`src/rtl/fir_pkg.sv`:
```
// rtl/fir_pkg.sv - shared state encoding, index width and accumulate helpers for the FIR MAC
package fir_pkg;

    typedef logic [1:0] fir_state_t;

    localparam fir_state_t ST_IDLE = 2'd0;
    localparam fir_state_t ST_MAC  = 2'd1;
    localparam fir_state_t ST_DONE = 2'd2;

    function automatic int tap_idx_w(input int taps);
        return (taps > 1) ? $clog2(taps) : 1;
    endfunction

    // Sum is formed one bit wider than any supported accumulator so the carry is visible for clamping.
    function automatic logic [63:0] acc_add(input logic [63:0] acc, input logic [63:0] prod,
                                            input int acc_w, input bit sat);
        logic [64:0] sum;
        logic [64:0] lim;
        sum = {1'b0, acc} + {1'b0, prod};
        lim = (65'd1 << acc_w) - 65'd1;
        if (sat && (sum > lim)) begin
            return lim[63:0];
        end
        return sum[63:0] & lim[63:0];
    endfunction

endpackage

```
`src/rtl/fir_coef_regfile.sv`:
```
// rtl/fir_coef_regfile.sv - run-time writable per-tap coefficient registers with a combinational read port
module fir_coef_regfile #(
    parameter int TAPS      = 6,
    parameter int COEF_W    = 8,
    parameter int COEF_INIT = 2,
    parameter int AW        = 3
) (
    input  logic              clk_i,
    input  logic              rst_i,
    input  logic              we_i,
    input  logic [AW-1:0]     waddr_i,
    input  logic [COEF_W-1:0] wdata_i,
    input  logic [AW-1:0]     raddr_i,
    output logic [COEF_W-1:0] rdata_o
);

    logic [COEF_W-1:0] coef_q [TAPS];

    // Address decode by compare so indices >= TAPS match nothing and are dropped.
    always_ff @(posedge clk_i) begin
        if (rst_i) begin
            for (int i = 0; i < TAPS; i++) begin
                coef_q[i] <= COEF_W'(COEF_INIT);
            end
        end else if (we_i) begin
            for (int i = 0; i < TAPS; i++) begin
                if (waddr_i == AW'(i)) begin
                    coef_q[i] <= wdata_i;
                end
            end
        end
    end

    always_comb begin
        rdata_o = '0;
        for (int i = 0; i < TAPS; i++) begin
            if (raddr_i == AW'(i)) begin
                rdata_o = coef_q[i];
            end
        end
    end

endmodule

```
`src/rtl/fir_tdm_mac.sv`:
```
// rtl/fir_tdm_mac.sv - time-multiplexed FIR engine: one shared multiplier, one output per accepted sample
module fir_tdm_mac
    import fir_pkg::*;
#(
    parameter int DATA_W    = 8,
    parameter int COEF_W    = 8,
    parameter int TAPS      = 6,
    parameter int ACC_W     = 20,
    parameter int SAT       = 0,
    parameter int COEF_INIT = 2
) (
    input  logic                                 clk_i,
    input  logic                                 rst_i,
    input  logic                                 coef_we_i,
    input  logic [fir_pkg::tap_idx_w(TAPS)-1:0]  coef_addr_i,
    input  logic [COEF_W-1:0]                    coef_wdata_i,
    input  logic                                 in_valid_i,
    output logic                                 in_ready_o,
    input  logic [DATA_W-1:0]                    in_data_i,
    output logic                                 out_valid_o,
    input  logic                                 out_ready_i,
    output logic [ACC_W-1:0]                     out_data_o
);

    localparam int AW = tap_idx_w(TAPS);
    localparam int PW = DATA_W + COEF_W;

    fir_state_t        state_q, state_d;
    logic [DATA_W-1:0] tap_q [TAPS];
    logic [DATA_W-1:0] tap_d [TAPS];
    logic [ACC_W-1:0]  acc_q, acc_d;
    logic [ACC_W-1:0]  out_data_q, out_data_d;
    logic              out_valid_q, out_valid_d;
    logic [AW-1:0]     k_q, k_d;

    logic [COEF_W-1:0] coef_k;
    logic [PW-1:0]     prod;
    logic [ACC_W-1:0]  acc_next;
    logic              in_fire;
    logic              out_fire;
    logic              last_tap;

    assign in_ready_o  = (state_q == ST_IDLE) && !rst_i;
    assign in_fire     = in_valid_i && in_ready_o;
    assign out_fire    = out_valid_q && out_ready_i;
    assign last_tap    = (k_q == AW'(TAPS - 1));
    assign prod        = PW'(coef_k) * PW'(tap_q[k_q]);
    assign acc_next    = ACC_W'(acc_add(64'(acc_q), 64'(prod), ACC_W, SAT != 0));
    assign out_valid_o = out_valid_q;
    assign out_data_o  = out_data_q;

    // Writes only land in IDLE so a running sum never mixes coefficient sets.
    fir_coef_regfile #(
        .TAPS      (TAPS),
        .COEF_W    (COEF_W),
        .COEF_INIT (COEF_INIT),
        .AW        (AW)
    ) u_coef (
        .clk_i   (clk_i),
        .rst_i   (rst_i),
        .we_i    (coef_we_i && (state_q == ST_IDLE)),
        .waddr_i (coef_addr_i),
        .wdata_i (coef_wdata_i),
        .raddr_i (k_q),
        .rdata_o (coef_k)
    );

    always_comb begin
        state_d     = state_q;
        acc_d       = acc_q;
        k_d         = k_q;
        out_valid_d = out_valid_q;
        out_data_d  = out_data_q;
        for (int i = 0; i < TAPS; i++) begin
            tap_d[i] = tap_q[i];
        end
        case (state_q)
            ST_IDLE: begin
                if (in_fire) begin
                    tap_d[0] = in_data_i;
                    for (int i = 1; i < TAPS; i++) begin
                        tap_d[i] = tap_q[i-1];
                    end
                    acc_d   = '0;
                    k_d     = '0;
                    state_d = ST_MAC;
                end
            end
            ST_MAC: begin
                acc_d = acc_next;
                k_d   = k_q + AW'(1);
                if (last_tap) begin
                    out_data_d  = acc_next;
                    out_valid_d = 1'b1;
                    state_d     = ST_DONE;
                end
            end
            ST_DONE: begin
                if (out_fire) begin
                    out_valid_d = 1'b0;
                    state_d     = ST_IDLE;
                end
            end
            default: state_d = ST_IDLE;
        endcase
    end

    always_ff @(posedge clk_i) begin
        if (rst_i) begin
            state_q     <= ST_IDLE;
            acc_q       <= '0;
            k_q         <= '0;
            out_valid_q <= 1'b0;
            out_data_q  <= '0;
            for (int i = 0; i < TAPS; i++) begin
                tap_q[i] <= '0;
            end
        end else begin
            state_q     <= state_d;
            acc_q       <= acc_d;
            k_q         <= k_d;
            out_valid_q <= out_valid_d;
            out_data_q  <= out_data_d;
            for (int i = 0; i < TAPS; i++) begin
                tap_q[i] <= tap_d[i];
            end
        end
    end

endmodule
```
`config.mk`:
```
export PLATFORM = asap7
export DESIGN_NAME = fir_tdm_mac
export DESIGN_NICKNAME = d
export VERILOG_FILES = /design/src/rtl/fir_pkg.sv /design/src/rtl/fir_coef_regfile.sv /design/src/rtl/fir_tdm_mac.sv
export SDC_FILE = /design/constraint.sdc
export NUM_CORES = 1
export LEC_CHECK = 0
export ABC_AREA = 0
export BUFFER_PORTS_ARGS = -buffer_cell BUFx2_ASAP7_75t_R
export CAP_MARGIN = 30
export CORE_UTILIZATION = 67
export CORNER = TC
export CTS_CLUSTER_SIZE = 20
export DETAILED_ROUTE_END_ITERATION = 8
export PLACE_DENSITY = 0.92
export SETUP_SLACK_MARGIN = 10.0
export SLEW_MARGIN = 5
export SYNTH_ARGS = -nofsm -noshare
export SYNTH_HDL_FRONTEND = slang
export SYNTH_SLANG_ARGS = --single-unit
```
`constraint.sdc`:
```
# times in ps, capacitances in fF
create_clock -name clk_i -period 2580 [get_ports clk_i]
set_input_delay 387 -clock clk_i [delete_from_list [all_inputs] [get_ports clk_i]]
set_output_delay 387 -clock clk_i [all_outputs]
set_load 0.5 [all_outputs]
```
# Word level (Yosys, flattened, before mapping)
# Memory sizes are Yosys's and may differ from the RTL's. A register that Yosys moved wholly into a read port is not among the register bits.
# Index checks and enable logic that the tools add are counted.
# W data, S select, Z words.
# classes
add_sub_neg	2
mul	1
eq_ne	17
muxes	60
bitwise	12
n_reduce_logical	15
# ops
cell	n
$mux W8	18
$mux W48	2
$pmux W20 S2	1
$mux W1	29
$add A20 B16 Y20	1
$mux W20	1
$mul A8 B8 Y16	1
$eq A3 B2 Y1 const B	4
$eq A3 B3 Y1 const B	4
$or A1 B1 Y1	12
$mux W3	3
$reduce_and A3 Y1	3
$ne A2 B2 Y1 const B	4
$eq A3 B1 Y1 const B	2
$logic_not A3 Y1	2
$mux W2	3
$pmux W2 S3	1
$pmux W3 S2	1
$logic_and A1 B1 Y1	4
$reduce_and A2 Y1	2
$reduce_bool A2 Y1	2
$add A3 B1 Y3 const B	1
$eq A2 B1 Y1 const B	1
$eq A2 B2 Y1 const B	1
other kinds (4)	4
# word_totals
regBits	46
mem_bits_rw	96
wordCells	114
memories	2
# memory_table
name	depth	word_bits	read_ports	rd_clocked_by_memory_dff	write_ports	line_no	text
tap_q	6	8	6	1	6	fir_tdm_mac.sv:29	logic [DATA_W-1:0] tap_q [TAPS];
u_coef.coef_q	6	8	6	0	6	fir_coef_regfile.sv:17	logic [COEF_W-1:0] coef_q [TAPS];

# Logic depth before layout (Yosys ltp)
# Gate-level depths: netlist of the first run.
# depth
word_depth	10
mapped_depth	32
ltp_nobuf	25

# Hierarchy
# A second synthesis of the first run with hierarchy kept.
# hier_totals
hier_cells	1105
area_unflattened_um2	140.435
# modules_own_cells
module	instances	cells_per_inst	area_per_inst_um2	seq_area_each_um2
fir_tdm_mac	1	858	104.918	28.285
fir_coef_regfile	1	247	35.517	13.997

# Worst setup path after synthesis of the first run
# OpenSTA, ideal clock, no wires.
# synth_timing
path_type	flip-flop to flip-flop
startpoint	register (tool-made name)
endpoint	register out_data_q[18], in the netlist out_data_o[18]
t_arrival_ps	1004.9
required_ps	2574.6
setup_slack_ps	1569.8
stages_incl_launch_ff	30
path_buffers	6
cell_sequence	DFFHQNx1 > BUFx6f > BUFx12f > BUFx6f > BUFx3 > BUFx2 > OA211x2 > AO21x1 > AO32x1 > BUFx2 > NAND2x1 > FAx1 > INVx1 > FAx1 > AND2x2 > FAx1 > INVx1 > FAx1 > MAJx2 > OA221x2 > OR3x1 > MAJx2 > OAI21x1 > MAJx2 > AO21x1 > AND4x1 > OA31x2 > XNOR2x2 > AO21x1 > AND2x2
# synth_lines
element	line_no	text
end signal: assignment	fir_tdm_mac.sv:123	out_data_q <= out_data_d;
end: declaration	fir_tdm_mac.sv:32	logic [ACC_W-1:0] out_data_q, out_data_d;

# Final worst setup path of the first run
# layout_timing
startpoint	register k_q[0]
endpoint	register out_data_q[18], in the netlist out_data_o[18]
# layout_between
elab_chain_cells	9
elab_cells_between_ends	15
cone_classes	add/sub: 1; mul: 1; eq/ne: 5; mux: 6; reduce/logical: 2
# layout_lines
element	line_no	text
start: declaration	fir_tdm_mac.sv:34	logic [AW-1:0] k_q, k_d;
start signal: assignment	fir_tdm_mac.sv:121	k_q <= k_d;
$logic_not A3 Y1	fir_coef_regfile.sv:37	if (raddr_i == AW'(i)) begin
$mux W8 (6 in series)	fir_coef_regfile.sv:37	
$mul A8 B8 Y16	fir_tdm_mac.sv:47	assign prod = PW'(coef_k) * PW'(tap_q[k_q]);
$add A20 B16 Y20	fir_pkg.sv:19	sum = {1'b0, acc} + {1'b0, prod};
# Several ways; a longest one is shown, not always the timed one.
# A chain may end at the register's enable or synchronous reset.

==> results of run 1 <==
## cells in the mapped netlist (all sizes together)
cell / number
AND2: 88
AND3: 16
AND4: 4
AND5: 3
AO21: 88
AO22: 5
AO221: 1
AO32: 19
AOI21: 7
AOI22: 1
BUF: 71
DFFHQN: 145
FA: 47
INV: 159
MAJ: 13
NAND2: 84
NAND3: 4
NOR2: 32
NOR3: 2
OA21: 67
OA211: 71
OA22: 5
OA221: 1
OA222: 1
OA31: 1
OAI21: 50
OAI22: 7
OR2: 15
OR3: 52
OR4: 10
XNOR2: 39
XOR2: 17
## worst reg2reg max path: cells and delay by family (launching register included)
kind                       cells  stage delay (ps)
AOI/OAI and AO/OA              7              196
xor gates and xnor gates       1               36
adders and majority gates      7              394
buffers and inverters          3              145
DFF                            1              132
and+or+nand+nor                6              220
## metrics by stage
step | cells | worst slack, ps | util, %
final | 1238 | 1456 | 72.41
after global routing | 1238 | 1415 | 72.41
after CTS | 1238 | 1459 | 72.41
after detailed placement | 1207 | 1477 | 69.35
after global placement | 1207 | 1502 | 69.35
after floorplan | 1125 | 1570 | -
## cells by family after synthesis
kind of cell / share of synthesized area, %
AOI/OAI and AO/OA: 25.30
and+or+nand+nor: 20.24
buffers and inverters: 9.276
DFF: 30.53
adders and majority gates: 8.160
xor gates and xnor gates: 6.496
## final cells by class
type | count | area [um^2] | area share [%]
clock buffer | 21 | 4.476 | 3.077
clock inverter | 10 | 1.677 | 1.153
inverter | 159 | 7.013 | 4.821
multi-input combinational | 750 | 83.35 | 57.30
sequential | 145 | 42.30 | 29.07
tap | 104 | 3.033 | 2.085
timing repair buffer | 49 | 3.630 | 2.495
## registers in the layout, indices dropped and copies added, names as in the netlist, named ones only
name           count
acc_q             20
k_q                3
out_data_o        20
out_valid_o        1
state_q            2
tap_q             48
u_coef.coef_q     48
## power by group
part,total (mW),leakage [nW],switching [mW],internal [mW]
clock network,0.0683,8.04,0.0296,0.0387
logic,0.0539,102,0.0288,0.0250
registers,0.0747,32.1,0.00338,0.0713
## how the worst min path moves through the flow
stage	from	endpoint	slack, ps	cells past startpoint
6_report	tap_q[4][6]$_SDFFE_PP0P_	tap_q[5][6]$_SDFFCE_PN0P_	46	1
3_3_place_gp	tap_q[4][6]$_SDFFE_PP0P_	tap_q[5][6]$_SDFFCE_PN0P_	51	1
4_1_cts	tap_q[4][6]$_SDFFE_PP0P_	tap_q[5][6]$_SDFFCE_PN0P_	49	1
5_1_grt	tap_q[4][6]$_SDFFE_PP0P_	tap_q[5][6]$_SDFFCE_PN0P_	47	1
3_5_place_dp	tap_q[4][6]$_SDFFE_PP0P_	tap_q[5][6]$_SDFFCE_PN0P_	52	1
2_1_floorplan	tap_q[4][6]$_SDFFE_PP0P_	tap_q[5][6]$_SDFFCE_PN0P_	50	1
## per-layer routing
metal	vias up	track usage [%]	routed length, um
M7	-	0	0
M3	636	25.45	1323
M4	60	2.938	281
M6	0	0	0
M2	5246	27.15	889
M5	0	2.574	54
M1	3638	-	-
==> metrics.md, run 1 <==
| Metric | Value |
|---|---|
| Critical R2R Launch | k_q[0]$_SDFFE_PP0P_ |
| Buf/Inv on CP | 3 |
| Most frequent cells in the layout | INVx1, DFFHQNx1, AO21x1 |
| Gr usage total | 11.99% |
| Worst R2R Setup Slack | 1456 ps |
| Diode count | 0 |
| Pleak | 142.4 nW |
| Critical Path Source | k_q[0]$_SDFFE_PP0P_ |
| Slew @ Worst Pin | 259.1 ps |
| Total Neg Setup Slack | 0 ps |
| Starting Density | 68.93% |
| Die Width | 16.38 um |
| DRT antenna net count | 0 |
| Largest net degree at the start of global routing | 84 |
| Rel. slew slack | 19.02% |
| Setup bufs post-CTS | 0 |
| Critical path cell sequence | INVx1 -> OR3x1 -> OAI21x1 -> AO21x1 -> NAND2x1 -> FAx1 -> INVx1 -> FAx1 -> AND2x2 -> FAx1 -> INVx1 -> FAx1 -> MAJx2 -> OA221x2 -> OR3x1 -> MAJx2 -> OAI21x1 -> MAJx2 -> AO21x1 -> AND4x1 -> OA31x2 -> XNOR2x2 -> AO21x1 -> AND2x2 |
| Post-CTS sizing | 0 |
| Final period utilization | 43.56% |
| Bufs on Longest Clock Path | 2 |
| First-pass GRT wire length | 4229 um |
| Final Hold Vio Count | 0 |
| Worst setup EP type | flip-flop |
| H-tree depth | 4 |
| Critical Path End | out_data_o[18]$_SDFFE_PP0P_ |
| Status | complete, no violations |
| Startpoint types | flip-flop |
| HP Class | flip-flop to flip-flop |
| RSZ-0062 raised after global routing | false |
| Slowest cell on crit path | DFFHQNx1 |
| Grt total ovfl | 0 |
| Ports | 46 |
| Worst Path Class, Setup | flip-flop to flip-flop |
| Max-cap violations | 0 |
| RR Endpoint | out_data_o[18]$_SDFFE_PP0P_ |
| Clock Skew | 11.86 ps |
| Nets@finish | 1193 |
| Worst hold margin | 45.56 ps |
| Minimum clock period | 1124 ps |
| Reg clk slew, reported paths | 17 ps |
| Slowest cell delay on critical path | 132 ps |
| Die Height | 16.38 um |
| # hold bufs at CTS | 0 |
| Gpl congestion | 0.6021 |
| Dominant cells by area after synthesis | DFFHQNx1, FAx1, OA211x2 |
| Num CTS Buffers | 17 |
| Cell count along the critical path | 24 |
| Share of post-route cells with drive strength above 1 | 35.80% |
| Die area | 268.2 um^2 |
| First-iteration detailed-routing DRC count | 282 |
| Final Slew Violations | 0 |
| Vias in the first global route | 8942 |
| Yosys reg bits | 145 |
| WL final | 2548 um |
| Post-layout total power | 0.1969 mW |
| Core area | 200.9 um^2 |
| F_max | 889.8 MHz |
| Share of Yosys cell area claimed by the top area cell type | 30.53% |
| FILL cells | 909 |
| Register area share after synthesis | 30.53% |
| Synth warn | 4 |
| Worst Reg-to-Reg Cells | 24 |
| Clock root cell | BUFx4 |
| Yosys top cell by area | DFFHQNx1 |
| Yosys cell types | 41 |
| CP top delay family | adder cells |
| Row count | 52 |
| Synth-to-layout area growth | 5.053% |
| Peak VDD IR | 509.3 uV |
| Cell Area, Synth | 138.5 um^2 |
| Crit path DAT | 1205 ps |
| Post-Syn Instances | 1125 |
| CTS tree | built |
| Final Instance Area | 145.5 um^2 |
| Critical Path Most Common Cell | FAx1 |
| Drt wl/cell | 2.058 um |
| Via/cell ratio | 7.738 |
| Worst skew pair latency | 90 ps |
| DRT Pass-1 Iters | 4 |
| Detail Placement HPWL | 1833 um |
| Synth Net Count | 1196 |
| DP Area | 139.3 um^2 |
| CP required | 2662 ps |
| Final setup viols | 0 |
| Commonest non-fill, non-tap cell in the layout | INVx1 |
| Worst Path Max Fanout | 25 |
| PD cells | 1353 mW/mm^2 |
| Post-route DRC | 0 |
| Mean Syn Cell Area | 0.1231 um^2 |
| Vias | 9580 |
| Number of port buffers | 45 |
| Clk sink count | 145 |
Note: power is estimated with default switching activity, not from simulation.
==> inputs of run 2 (changes only) <==
ABC_AREA = 1   (was 0)
CORE_UTILIZATION = 56   (was 67)
PLACE_DENSITY = 0.82   (was 0.92)
clock period = 942 ps   (was 2580 ps; I/O delays follow)
==> run 2 against run 1 <==
Clock skew grew 1.2 ps; sequential cell count is the same; routed wire length grew 3.1%; critical path depth grew 8; via count grew 1.7%; clock power grew to 2.9 times the previous value; largest cell class unchanged; largest power group is now the clock network; highest routed layer unchanged.
==> metrics.md, run 2 <==
| Metric | Value |
|---|---|
| Vias in the first global route | 8992 (+0.56%) |
| Placed Cells | 1296 (+7.4%) |
| FILL cells | 1230 (+35%) |
| Die area | 316.7 um^2 (+18%) |
| Post-synth ARST share | 0% (unchanged) |
| Vias | 9743 (+1.7%) |
| Post-route DRC | 0 (unchanged) |
| Clock root cell | BUFx4 |
| Dominant cells by area after synthesis | DFFHQNx1, INVx1, AOI21x1 |
| Finished Layout Cells | 1333 (+7.7%) |
| F_max | 1120 MHz (+26%) |
| H-tree depth | 4 (unchanged) |
| Reg clk slew, reported paths | 18 ps (about the same) |
| Clk sink count | 145 (unchanged) |
| Synth Net Count | 1237 (+3.4%) |
| Register area share after synthesis | 30.26% (-0.27 points) |
| Slowest cell delay on critical path | 81 ps (-51 ps) |
| Worst Path Class, Setup | flip-flop to flip-flop |
| DRT antenna net count | 0 (unchanged) |
| # hold bufs at CTS | 0 (unchanged) |
| Final setup viols | 0 (unchanged) |
| Post-Syn Instances | 1166 (+3.6%) |
| Slew @ Worst Pin | 211.4 ps (-47.74 ps) |
| Minimum clock period | 892.5 ps (-231.4 ps) |
| Share of Yosys cell area claimed by the top area cell type | 30.26% (-0.27 points) |
| Post-synthesis xor/xnor area fraction | 4.476% (-2.0 points) |
| Diode count | 0 (unchanged) |
| HP Class | flip-flop to flip-flop |
| Via/cell ratio | 7.309 (-5.5%) |
| First-pass GRT wire length | 4283 um (+1.3%) |
| PD cells | 3179 mW/mm^2 (+130%) |
| Synth-to-layout area growth | 7.773% |
| CP required | 1008 ps (-1653 ps) |
| Rel. slew slack | 33.94% (+15 points) |
| Number of port buffers | 45 (unchanged) |
| Top FF cell, synth | DFFHQNx1 |
| Num CTS Buffers | 17 (unchanged) |
| WL final | 2627 um (+3.1%) |
| Most frequent cells in the layout | INVx1, DFFHQNx1, NOR2x1 |
| Clock Skew | 13.11 ps (+1.241 ps) |
| Worst hold margin | 55.11 ps (+9.555 ps) |
| Yosys reg bits | 145 (unchanged) |
| Post-synthesis adder-cell area fraction | 6.960% (-1.2 points) |
| Cell Area, Synth | 139.7 um^2 (+0.91%) |
| Compound-gate portion of the synthesized area | 26.71% (+1.4 points) |
| Largest registers | tap_q: 48 flops, u_coef.coef_q: 48 flops |
| Detail Placement HPWL | 1985 um (+8.3%) |
| Critical Path Most Common Cell | INVx1 |
| Drt wl/cell | 1.971 um (-4.2%) |
| Synth warn | 4 (unchanged) |
| Share of post-route cells with drive strength above 1 | 23.01% (-13 points) |
| Commonest non-fill, non-tap cell in the layout | INVx1 |
| Bufs on Longest Clock Path | 2 (unchanged) |
| Die Width | 17.80 um (+8.7%) |
| Count leader, synth | INVx1 |
| Pleak | 140.1 nW (-1.7%) |
| Status | complete, no violations |
| Peak VDD IR | 1471 uV (+190%) |
| RSZ-0062 raised after global routing | false |
| Worst skew pair latency | 91 ps (about the same) |
| Yosys cell types | 37 (-9.8%) |
| Grt total ovfl | 0 (unchanged) |
| Most frequent cells after synthesis | INVx1, DFFHQNx1, NOR2x1 |
| Crit path DAT | 959 ps (-247 ps) |
| Worst Path Max Fanout | 6 (-76%) |
| First-iteration detailed-routing DRC count | 196 (-30%) |
| Slowest cell on crit path | DFFHQNx2 |
| Final period utilization | 94.74% (+51 points) |
| Largest family of logic cells by synthesized area | compound AO/OA/AOI/OAI gates |
| Largest net degree at the start of global routing | 48 (-43%) |
| Mean Syn Cell Area | 0.1198 um^2 (-2.6%) |
| Simple-Gate Fraction of Synth Area | 20.90% (+0.66 points) |
| Worst setup EP type | flip-flop |
| Max-cap violations | 0 (unchanged) |
| Core area | 246.9 um^2 (+23%) |
| Ports | 46 (unchanged) |
| Nets@finish | 1275 (+6.9%) |
| Die Height | 17.80 um (+8.7%) |
| CTS tree | built |
| Final Hold Vio Count | 0 (unchanged) |
| Gr usage total | 10.21% (-1.8 points) |
| Row count | 58 (+12%) |
| DRT Pass-1 Iters | 4 (unchanged) |
| Yosys top cell by area | DFFHQNx1 |
| Final Slew Violations | 0 (unchanged) |
| Startpoint types | flip-flop |
| Total Neg Setup Slack | 0 ps (unchanged) |
| Starting Density | 56.59% (-12 points) |
| Gpl congestion | 0.6029 (+0.13%) |
-- run 2: cell types whose count changed in the layout (fill, tap and decap cells not counted), moves of 12 or more --
cell | previous run | this run
AO32x1 | 19 | 62
XOR2x2 | 17 | 33
XNOR2x2 | 38 | 6
NOR2x1 | 31 | 101
NOR2x2 | 1 | 13
OAI21x1 | 50 | 34
OA21x2 | 67 | 52
OR3x1 | 52 | 3
AND2x2 | 87 | 54
AOI21x1 | 7 | 83
BUFx3 | 4 | 19
MAJx2 | 13 | 1
OA211x2 | 71 | 2
INVx1 | 155 | 236
-- run 2: what timing repair did --
| action | in CTS | in global routing |
|---|---|---|
| endpoints found under the setup margin | 0 | 3 |
| setup buffers | 0 | 5 |
| gates resized for setup | 0 | 4 |
-- run 2: final cells by class --
class                   instances  area, um^2  share of cell area, %
multi-input cells             731       82.51                  54.79
inverters                     244       10.94                  7.261
clock inverters                 9       1.385                 0.9197
flip-flops and latches        145       42.31                  28.10
repair buffers                 65       5.088                  3.379
well taps                     116       3.383                  2.246
clock buffers                  23       4.986                  3.311
-- run 2: final timing paths --
path / startpoint / endpoint / slack [ps] / cells after the start
worst max-delay path: k_q[2]$_SDFFE_PP0P_ / acc_q[18]$_SDFFE_PP0P_ / 50 / 32
worst min-delay path: tap_q[2][2]$_SDFFE_PP0P_ / tap_q[2][2]$_SDFFE_PP0P_ / 55 / 1
worst max register to register: k_q[2]$_SDFFE_PP0P_ / acc_q[18]$_SDFFE_PP0P_ / 50 / 32
worst min register to register: tap_q[2][2]$_SDFFE_PP0P_ / tap_q[2][2]$_SDFFE_PP0P_ / 55 / 1
-- run 2: stage by stage --
stage	utilization [%]	cell area, um^2	total power, mW	setup slack [ps]
3_5_place_dp	58.21	143.7	0.2841	31.26
5_1_grt	60.99	150.6	0.4884	13.46
6_report	60.99	150.6	0.4787	49.52
3_3_place_gp	58.21	143.7	0.2833	46.51
4_1_cts	60.79	150.1	0.4786	27.07
2_1_floorplan	-	139.7	0.2747	29.80
-- run 2: power by group --
group | internal [mW] | total [mW] | switching [mW]
clock | 0.117 | 0.200 | 0.0829
sequential | 0.191 | 0.196 | 0.00470
combinational | 0.0321 | 0.0828 | 0.0507
total | 0.340 | 0.479 | 0.138
-- run 2: metal layers --
metal | global-route usage (%) | share of wire, % | wire length (um)
M7 | 0 | 0 | 0
M6 | 0 | 0 | 0
M5 | 2.185 | 1.9 | 49
M4 | 1.955 | 8.9 | 235
M3 | 21.80 | 52 | 1370
M2 | 23.56 | 37 | 971
-- run 2: worst max-delay path: cells and delay by family, from the launching register on --
family | cells | cell delay (ps)
xor+xnor | 1 | 31
buf+inv | 9 | 209
compound gates | 11 | 222
flops | 1 | 81
simple gates | 7 | 150
fa+ha+maj | 4 | 172
-- run 2: cells by family (layout without fill, tap and decap cells) --
logic type               count (synthesis)  after routing
AO/OA/AOI/OAI                          340            340
flip-flops                             145            145
buffers and inverters                  290            341
XOR/XNOR                                39             39
AND/OR/NAND/NOR                        304            304
adder cells (fa/ha/maj)                 48             48
==> inputs of run 3 (changes only) <==
BUFFER_PORTS_ARGS = not set   (was -buffer_cell BUFx2_ASAP7_75t_R)
CORE_UTILIZATION = 64   (was 56)
DONT_BUFFER_PORTS = 1   (was not set)
PLACE_DENSITY = 0.86   (was 0.82)
SYNTH_HIERARCHICAL = 1   (was not set)
SYNTH_MINIMUM_KEEP_SIZE = 0   (was not set)
clock period = 1000 ps   (was 942 ps; I/O delays follow)
==> run 3 against run 2 <==
Power shrank 11%; highest routed layer unchanged; clock power shrank 15%; synthesized cell count shrank 1.1%; clock skew shrank 7.3 ps; register-to-register slack gained 37 ps; worst setup slack gained 37 ps; critical endpoint is now acc_q[16]$_SDFFE_PP0P_.
==> metrics.md, run 3 <==
| Metric | Value |
|---|---|
| Final setup viols | 0 (unchanged) |
| Total Neg Setup Slack | 0 ps (unchanged) |
| Clock share of power | 40.0% (-1.8 points) |
| Rel. slew slack | 34.33% (+0.39 points) |
| Worst hold margin | 52.94 ps (-2.177 ps) |
| F_max | 1095 MHz (-2.3%) |
| HP Class | flip-flop to flip-flop |
| CTS tree | built |
| Pleak | 135.5 nW (-3.2%) |
| Via/cell ratio | 7.614 (+4.2%) |
| Switching part of the total | 29.45% (+0.57 points) |
| Gpl congestion | 0.5870 (-2.6%) |
| Clock Skew | 5.758 ps (-7.347 ps) |
| Minimum clock period | 913.5 ps (+21.00 ps) |
| Bufs on Longest Clock Path | 2 (unchanged) |
| Yosys cell types | 37 (unchanged) |
| H-tree depth | 4 (unchanged) |
| Slew @ Worst Pin | 210.1 ps (-1.245 ps) |
| Yosys reg bits | 145 (unchanged) |
| Max-cap violations | 0 (unchanged) |
| Storage cell area | 42.28 um^2 (about the same) |
| First-pass GRT wire length | 4301 um (+0.42%) |
| Yosys top cell by area | DFFHQNx1 |
| Die Width | 16.88 um (-5.2%) |
| Dominant cells by area after synthesis | DFFHQNx1, NOR2x1, OA21x2 |
| Number of port buffers | 0 (-100%) |
| Vias in the first global route | 8780 (-2.4%) |
| RSZ-0062 raised after global routing | false |
| Final period utilization | 91.35% (-3.4 points) |
| Status | complete, no violations |
| WL final | 2693 um (+2.5%) |
| Diode count | 0 (unchanged) |
| Startpoint types | flip-flop |
| DRT Pass-1 Iters | 3 (-1) |
| Synth warn | 35 (+31) |
| Core area | 216.5 um^2 (-12%) |
| Final Slew Violations | 0 (unchanged) |
| Final Core Density | 67.70% (+6.7 points) |
| Synth Net Count | 1224 (-1.1%) |
| PD cells | 2894 mW/mm^2 (-9.0%) |
| Footprint of the multi-input gates | 86.43 um^2 (+4.8%) |
| Grt total ovfl | 0 (unchanged) |
| Crit path DAT | 983 ps (+24 ps) |
| Vias | 9479 (-2.7%) |
| Internal power | 0.2991 mW (-12%) |
| Peak VDD IR | 1685 uV (+15%) |
| Post-CTS sizing | 0 (unchanged) |
| Clock root cell | BUFx4 |
| Switching power | 0.1249 mW (-9.6%) |
| Worst skew pair latency | 85 ps (-6 ps) |
| Die area | 284.9 um^2 (-10%) |
| DRT antenna net count | 0 (unchanged) |
| Final Instance Area | 146.6 um^2 (-2.7%) |
| Nets@finish | 1195 (-6.3%) |
| Detail Placement HPWL | 1959 um (-1.3%) |
| Ports | 46 (unchanged) |
| Commonest non-fill, non-tap cell in the layout | INVx1 |
| Mean Syn Cell Area | 0.1229 um^2 (+2.6%) |
| Share of post-route cells with drive strength above 1 | 24.01% (+1.0 points) |
| Worst Path Class, Setup | flip-flop to flip-flop |
| Most frequent cells after synthesis | INVx1, DFFHQNx1, NOR2x1 |
| FILL cells | 1026 (-17%) |
| Starting Density | 65.45% (+8.9 points) |
| Hold Path Cell Cnt | 1 (unchanged) |
| Most frequent cells in the layout | INVx1, DFFHQNx1, NOR2x1 |
| Top FF cell, synth | DFFHQNx1 |
| Worst setup EP type | flip-flop |
| Worst Path Max Fanout | 23 (+17) |
| CP required | 1069 ps (+61 ps) |
| Register area share after synthesis | 29.84% (-0.42 points) |
| Reg clk slew, reported paths | 16 ps (-2 ps) |
| Post-Syn Instances | 1153 (-1.1%) |
| Die Height | 16.88 um (-5.2%) |
| Cell Area, Synth | 141.7 um^2 (+1.4%) |
| Gr usage total | 11.71% (+1.5 points) |
| Num CTS Buffers | 17 (unchanged) |
| Combinational share of power | 16.3% (-1.0 points) |
| Clk sink count | 145 (unchanged) |
| Synth-to-layout area growth | 3.437% |
| Sequential Power Share | 43.7% (+2.8 points) |
| Largest net degree at the start of global routing | 58 (+21%) |
| Row count | 54 (-6.9%) |
| Largest registers | tap_q: 48 flops, u_coef/coef_q: 48 flops |
| DP Area | 140.9 um^2 (-2.0%) |
| Drt wl/cell | 2.163 um (+9.8%) |
| # hold bufs at CTS | 0 (unchanged) |
| Setup bufs post-CTS | 0 (unchanged) |
| Post-route DRC | 0 (unchanged) |
| Final Hold Vio Count | 0 (unchanged) |
| First-iteration detailed-routing DRC count | 188 (-4.1%) |
| Count leader, synth | INVx1 |
| Share of Yosys cell area claimed by the top area cell type | 29.84% (-0.42 points) |
| Post-synth ARST share | 0% (unchanged) |
| Worst Reg-to-Reg Cells | 25 (-22%) |
## run 3: power groups by stage
stage / sequential [mW] / clock, mW / combinational (mW)
2_1_floorplan: 0.190 / 0 / 0.0664
3_3_place_gp: 0.191 / 0 / 0.0680
3_5_place_dp: 0.191 / 0 / 0.0686
4_1_cts: 0.186 / 0.170 / 0.0688
5_1_grt: 0.185 / 0.176 / 0.0722
6_report: 0.185 / 0.170 / 0.0692
## run 3: cell type report
cell class	count	area share, %
Multi-Input combinational cell	766	58.97
Sequential cell	145	28.85
Inverter	190	5.869
Clock buffer	21	2.835
Tap cell	108	2.149
Clock inverter	11	1.054
Timing Repair Buffer	4	0.2785
## run 3: through the flow
stage	power, mW	instances	worst slack, ps
finish	0.4241	1245	86.52
global route	0.4334	1245	46.60
CTS	0.4247	1245	96.57
detailed placement	0.2597	1213	97.82
global placement	0.2590	1213	117.9
floorplan	0.2564	1153	193.5
## run 3: final timing paths
kind                                      from                           endpoint  slack (ps)
max                                  flip-flop             acc_q[16]$_SDFFE_PP0P_          87
min          u_coef/coef_q[4][7]$_SDFFCE_PN0P_  u_coef/coef_q[4][7]$_SDFFCE_PN0P_          53
max reg2reg                          flip-flop             acc_q[16]$_SDFFE_PP0P_          87
min reg2reg  u_coef/coef_q[4][7]$_SDFFCE_PN0P_  u_coef/coef_q[4][7]$_SDFFCE_PN0P_          53
## run 3: critical path, stage by stage, from the launching register on
cell	delay [ps]
DFFHQNx1	109
INVx3	62
OA21x2	42
OA21x2	17
OA21x2	25
NOR2x1	33
INVx1	35
NAND2x1	24
FAx1	71
FAx1	56
INVx1	21
FAx1	40
INVx1	20
FAx1	78
OR2x2	39
NAND2x1	16
OA211x2	31
AOI21x1	15
AOI21x1	24
OAI21x1	17
AND2x2	26
NAND2x2	18
NAND2x1	12
XOR2x2	36
NAND2x1	10
AOI21x1	15
## run 3: routing by layer
metal	vias to the layer above	wire, um	track usage, %	share of wire [%]
M7	-	0	0	0
M2	5237	907	25.83	34
M1	3577	-	-	-
M5	0	91	3.444	3.4
M4	81	289	3.008	11
M6	0	0	0	0
M3	584	1405	24.70	52
## run 3: cells by family after synthesis
family | share of synthesized area (%)
AO/OA/AOI/OAI | 23.97
buffers and inverters | 9.168
AND/OR/NAND/NOR | 24.37
adder cells (fa/ha/maj) | 6.955
flip-flops | 29.84
XOR/XNOR | 5.690
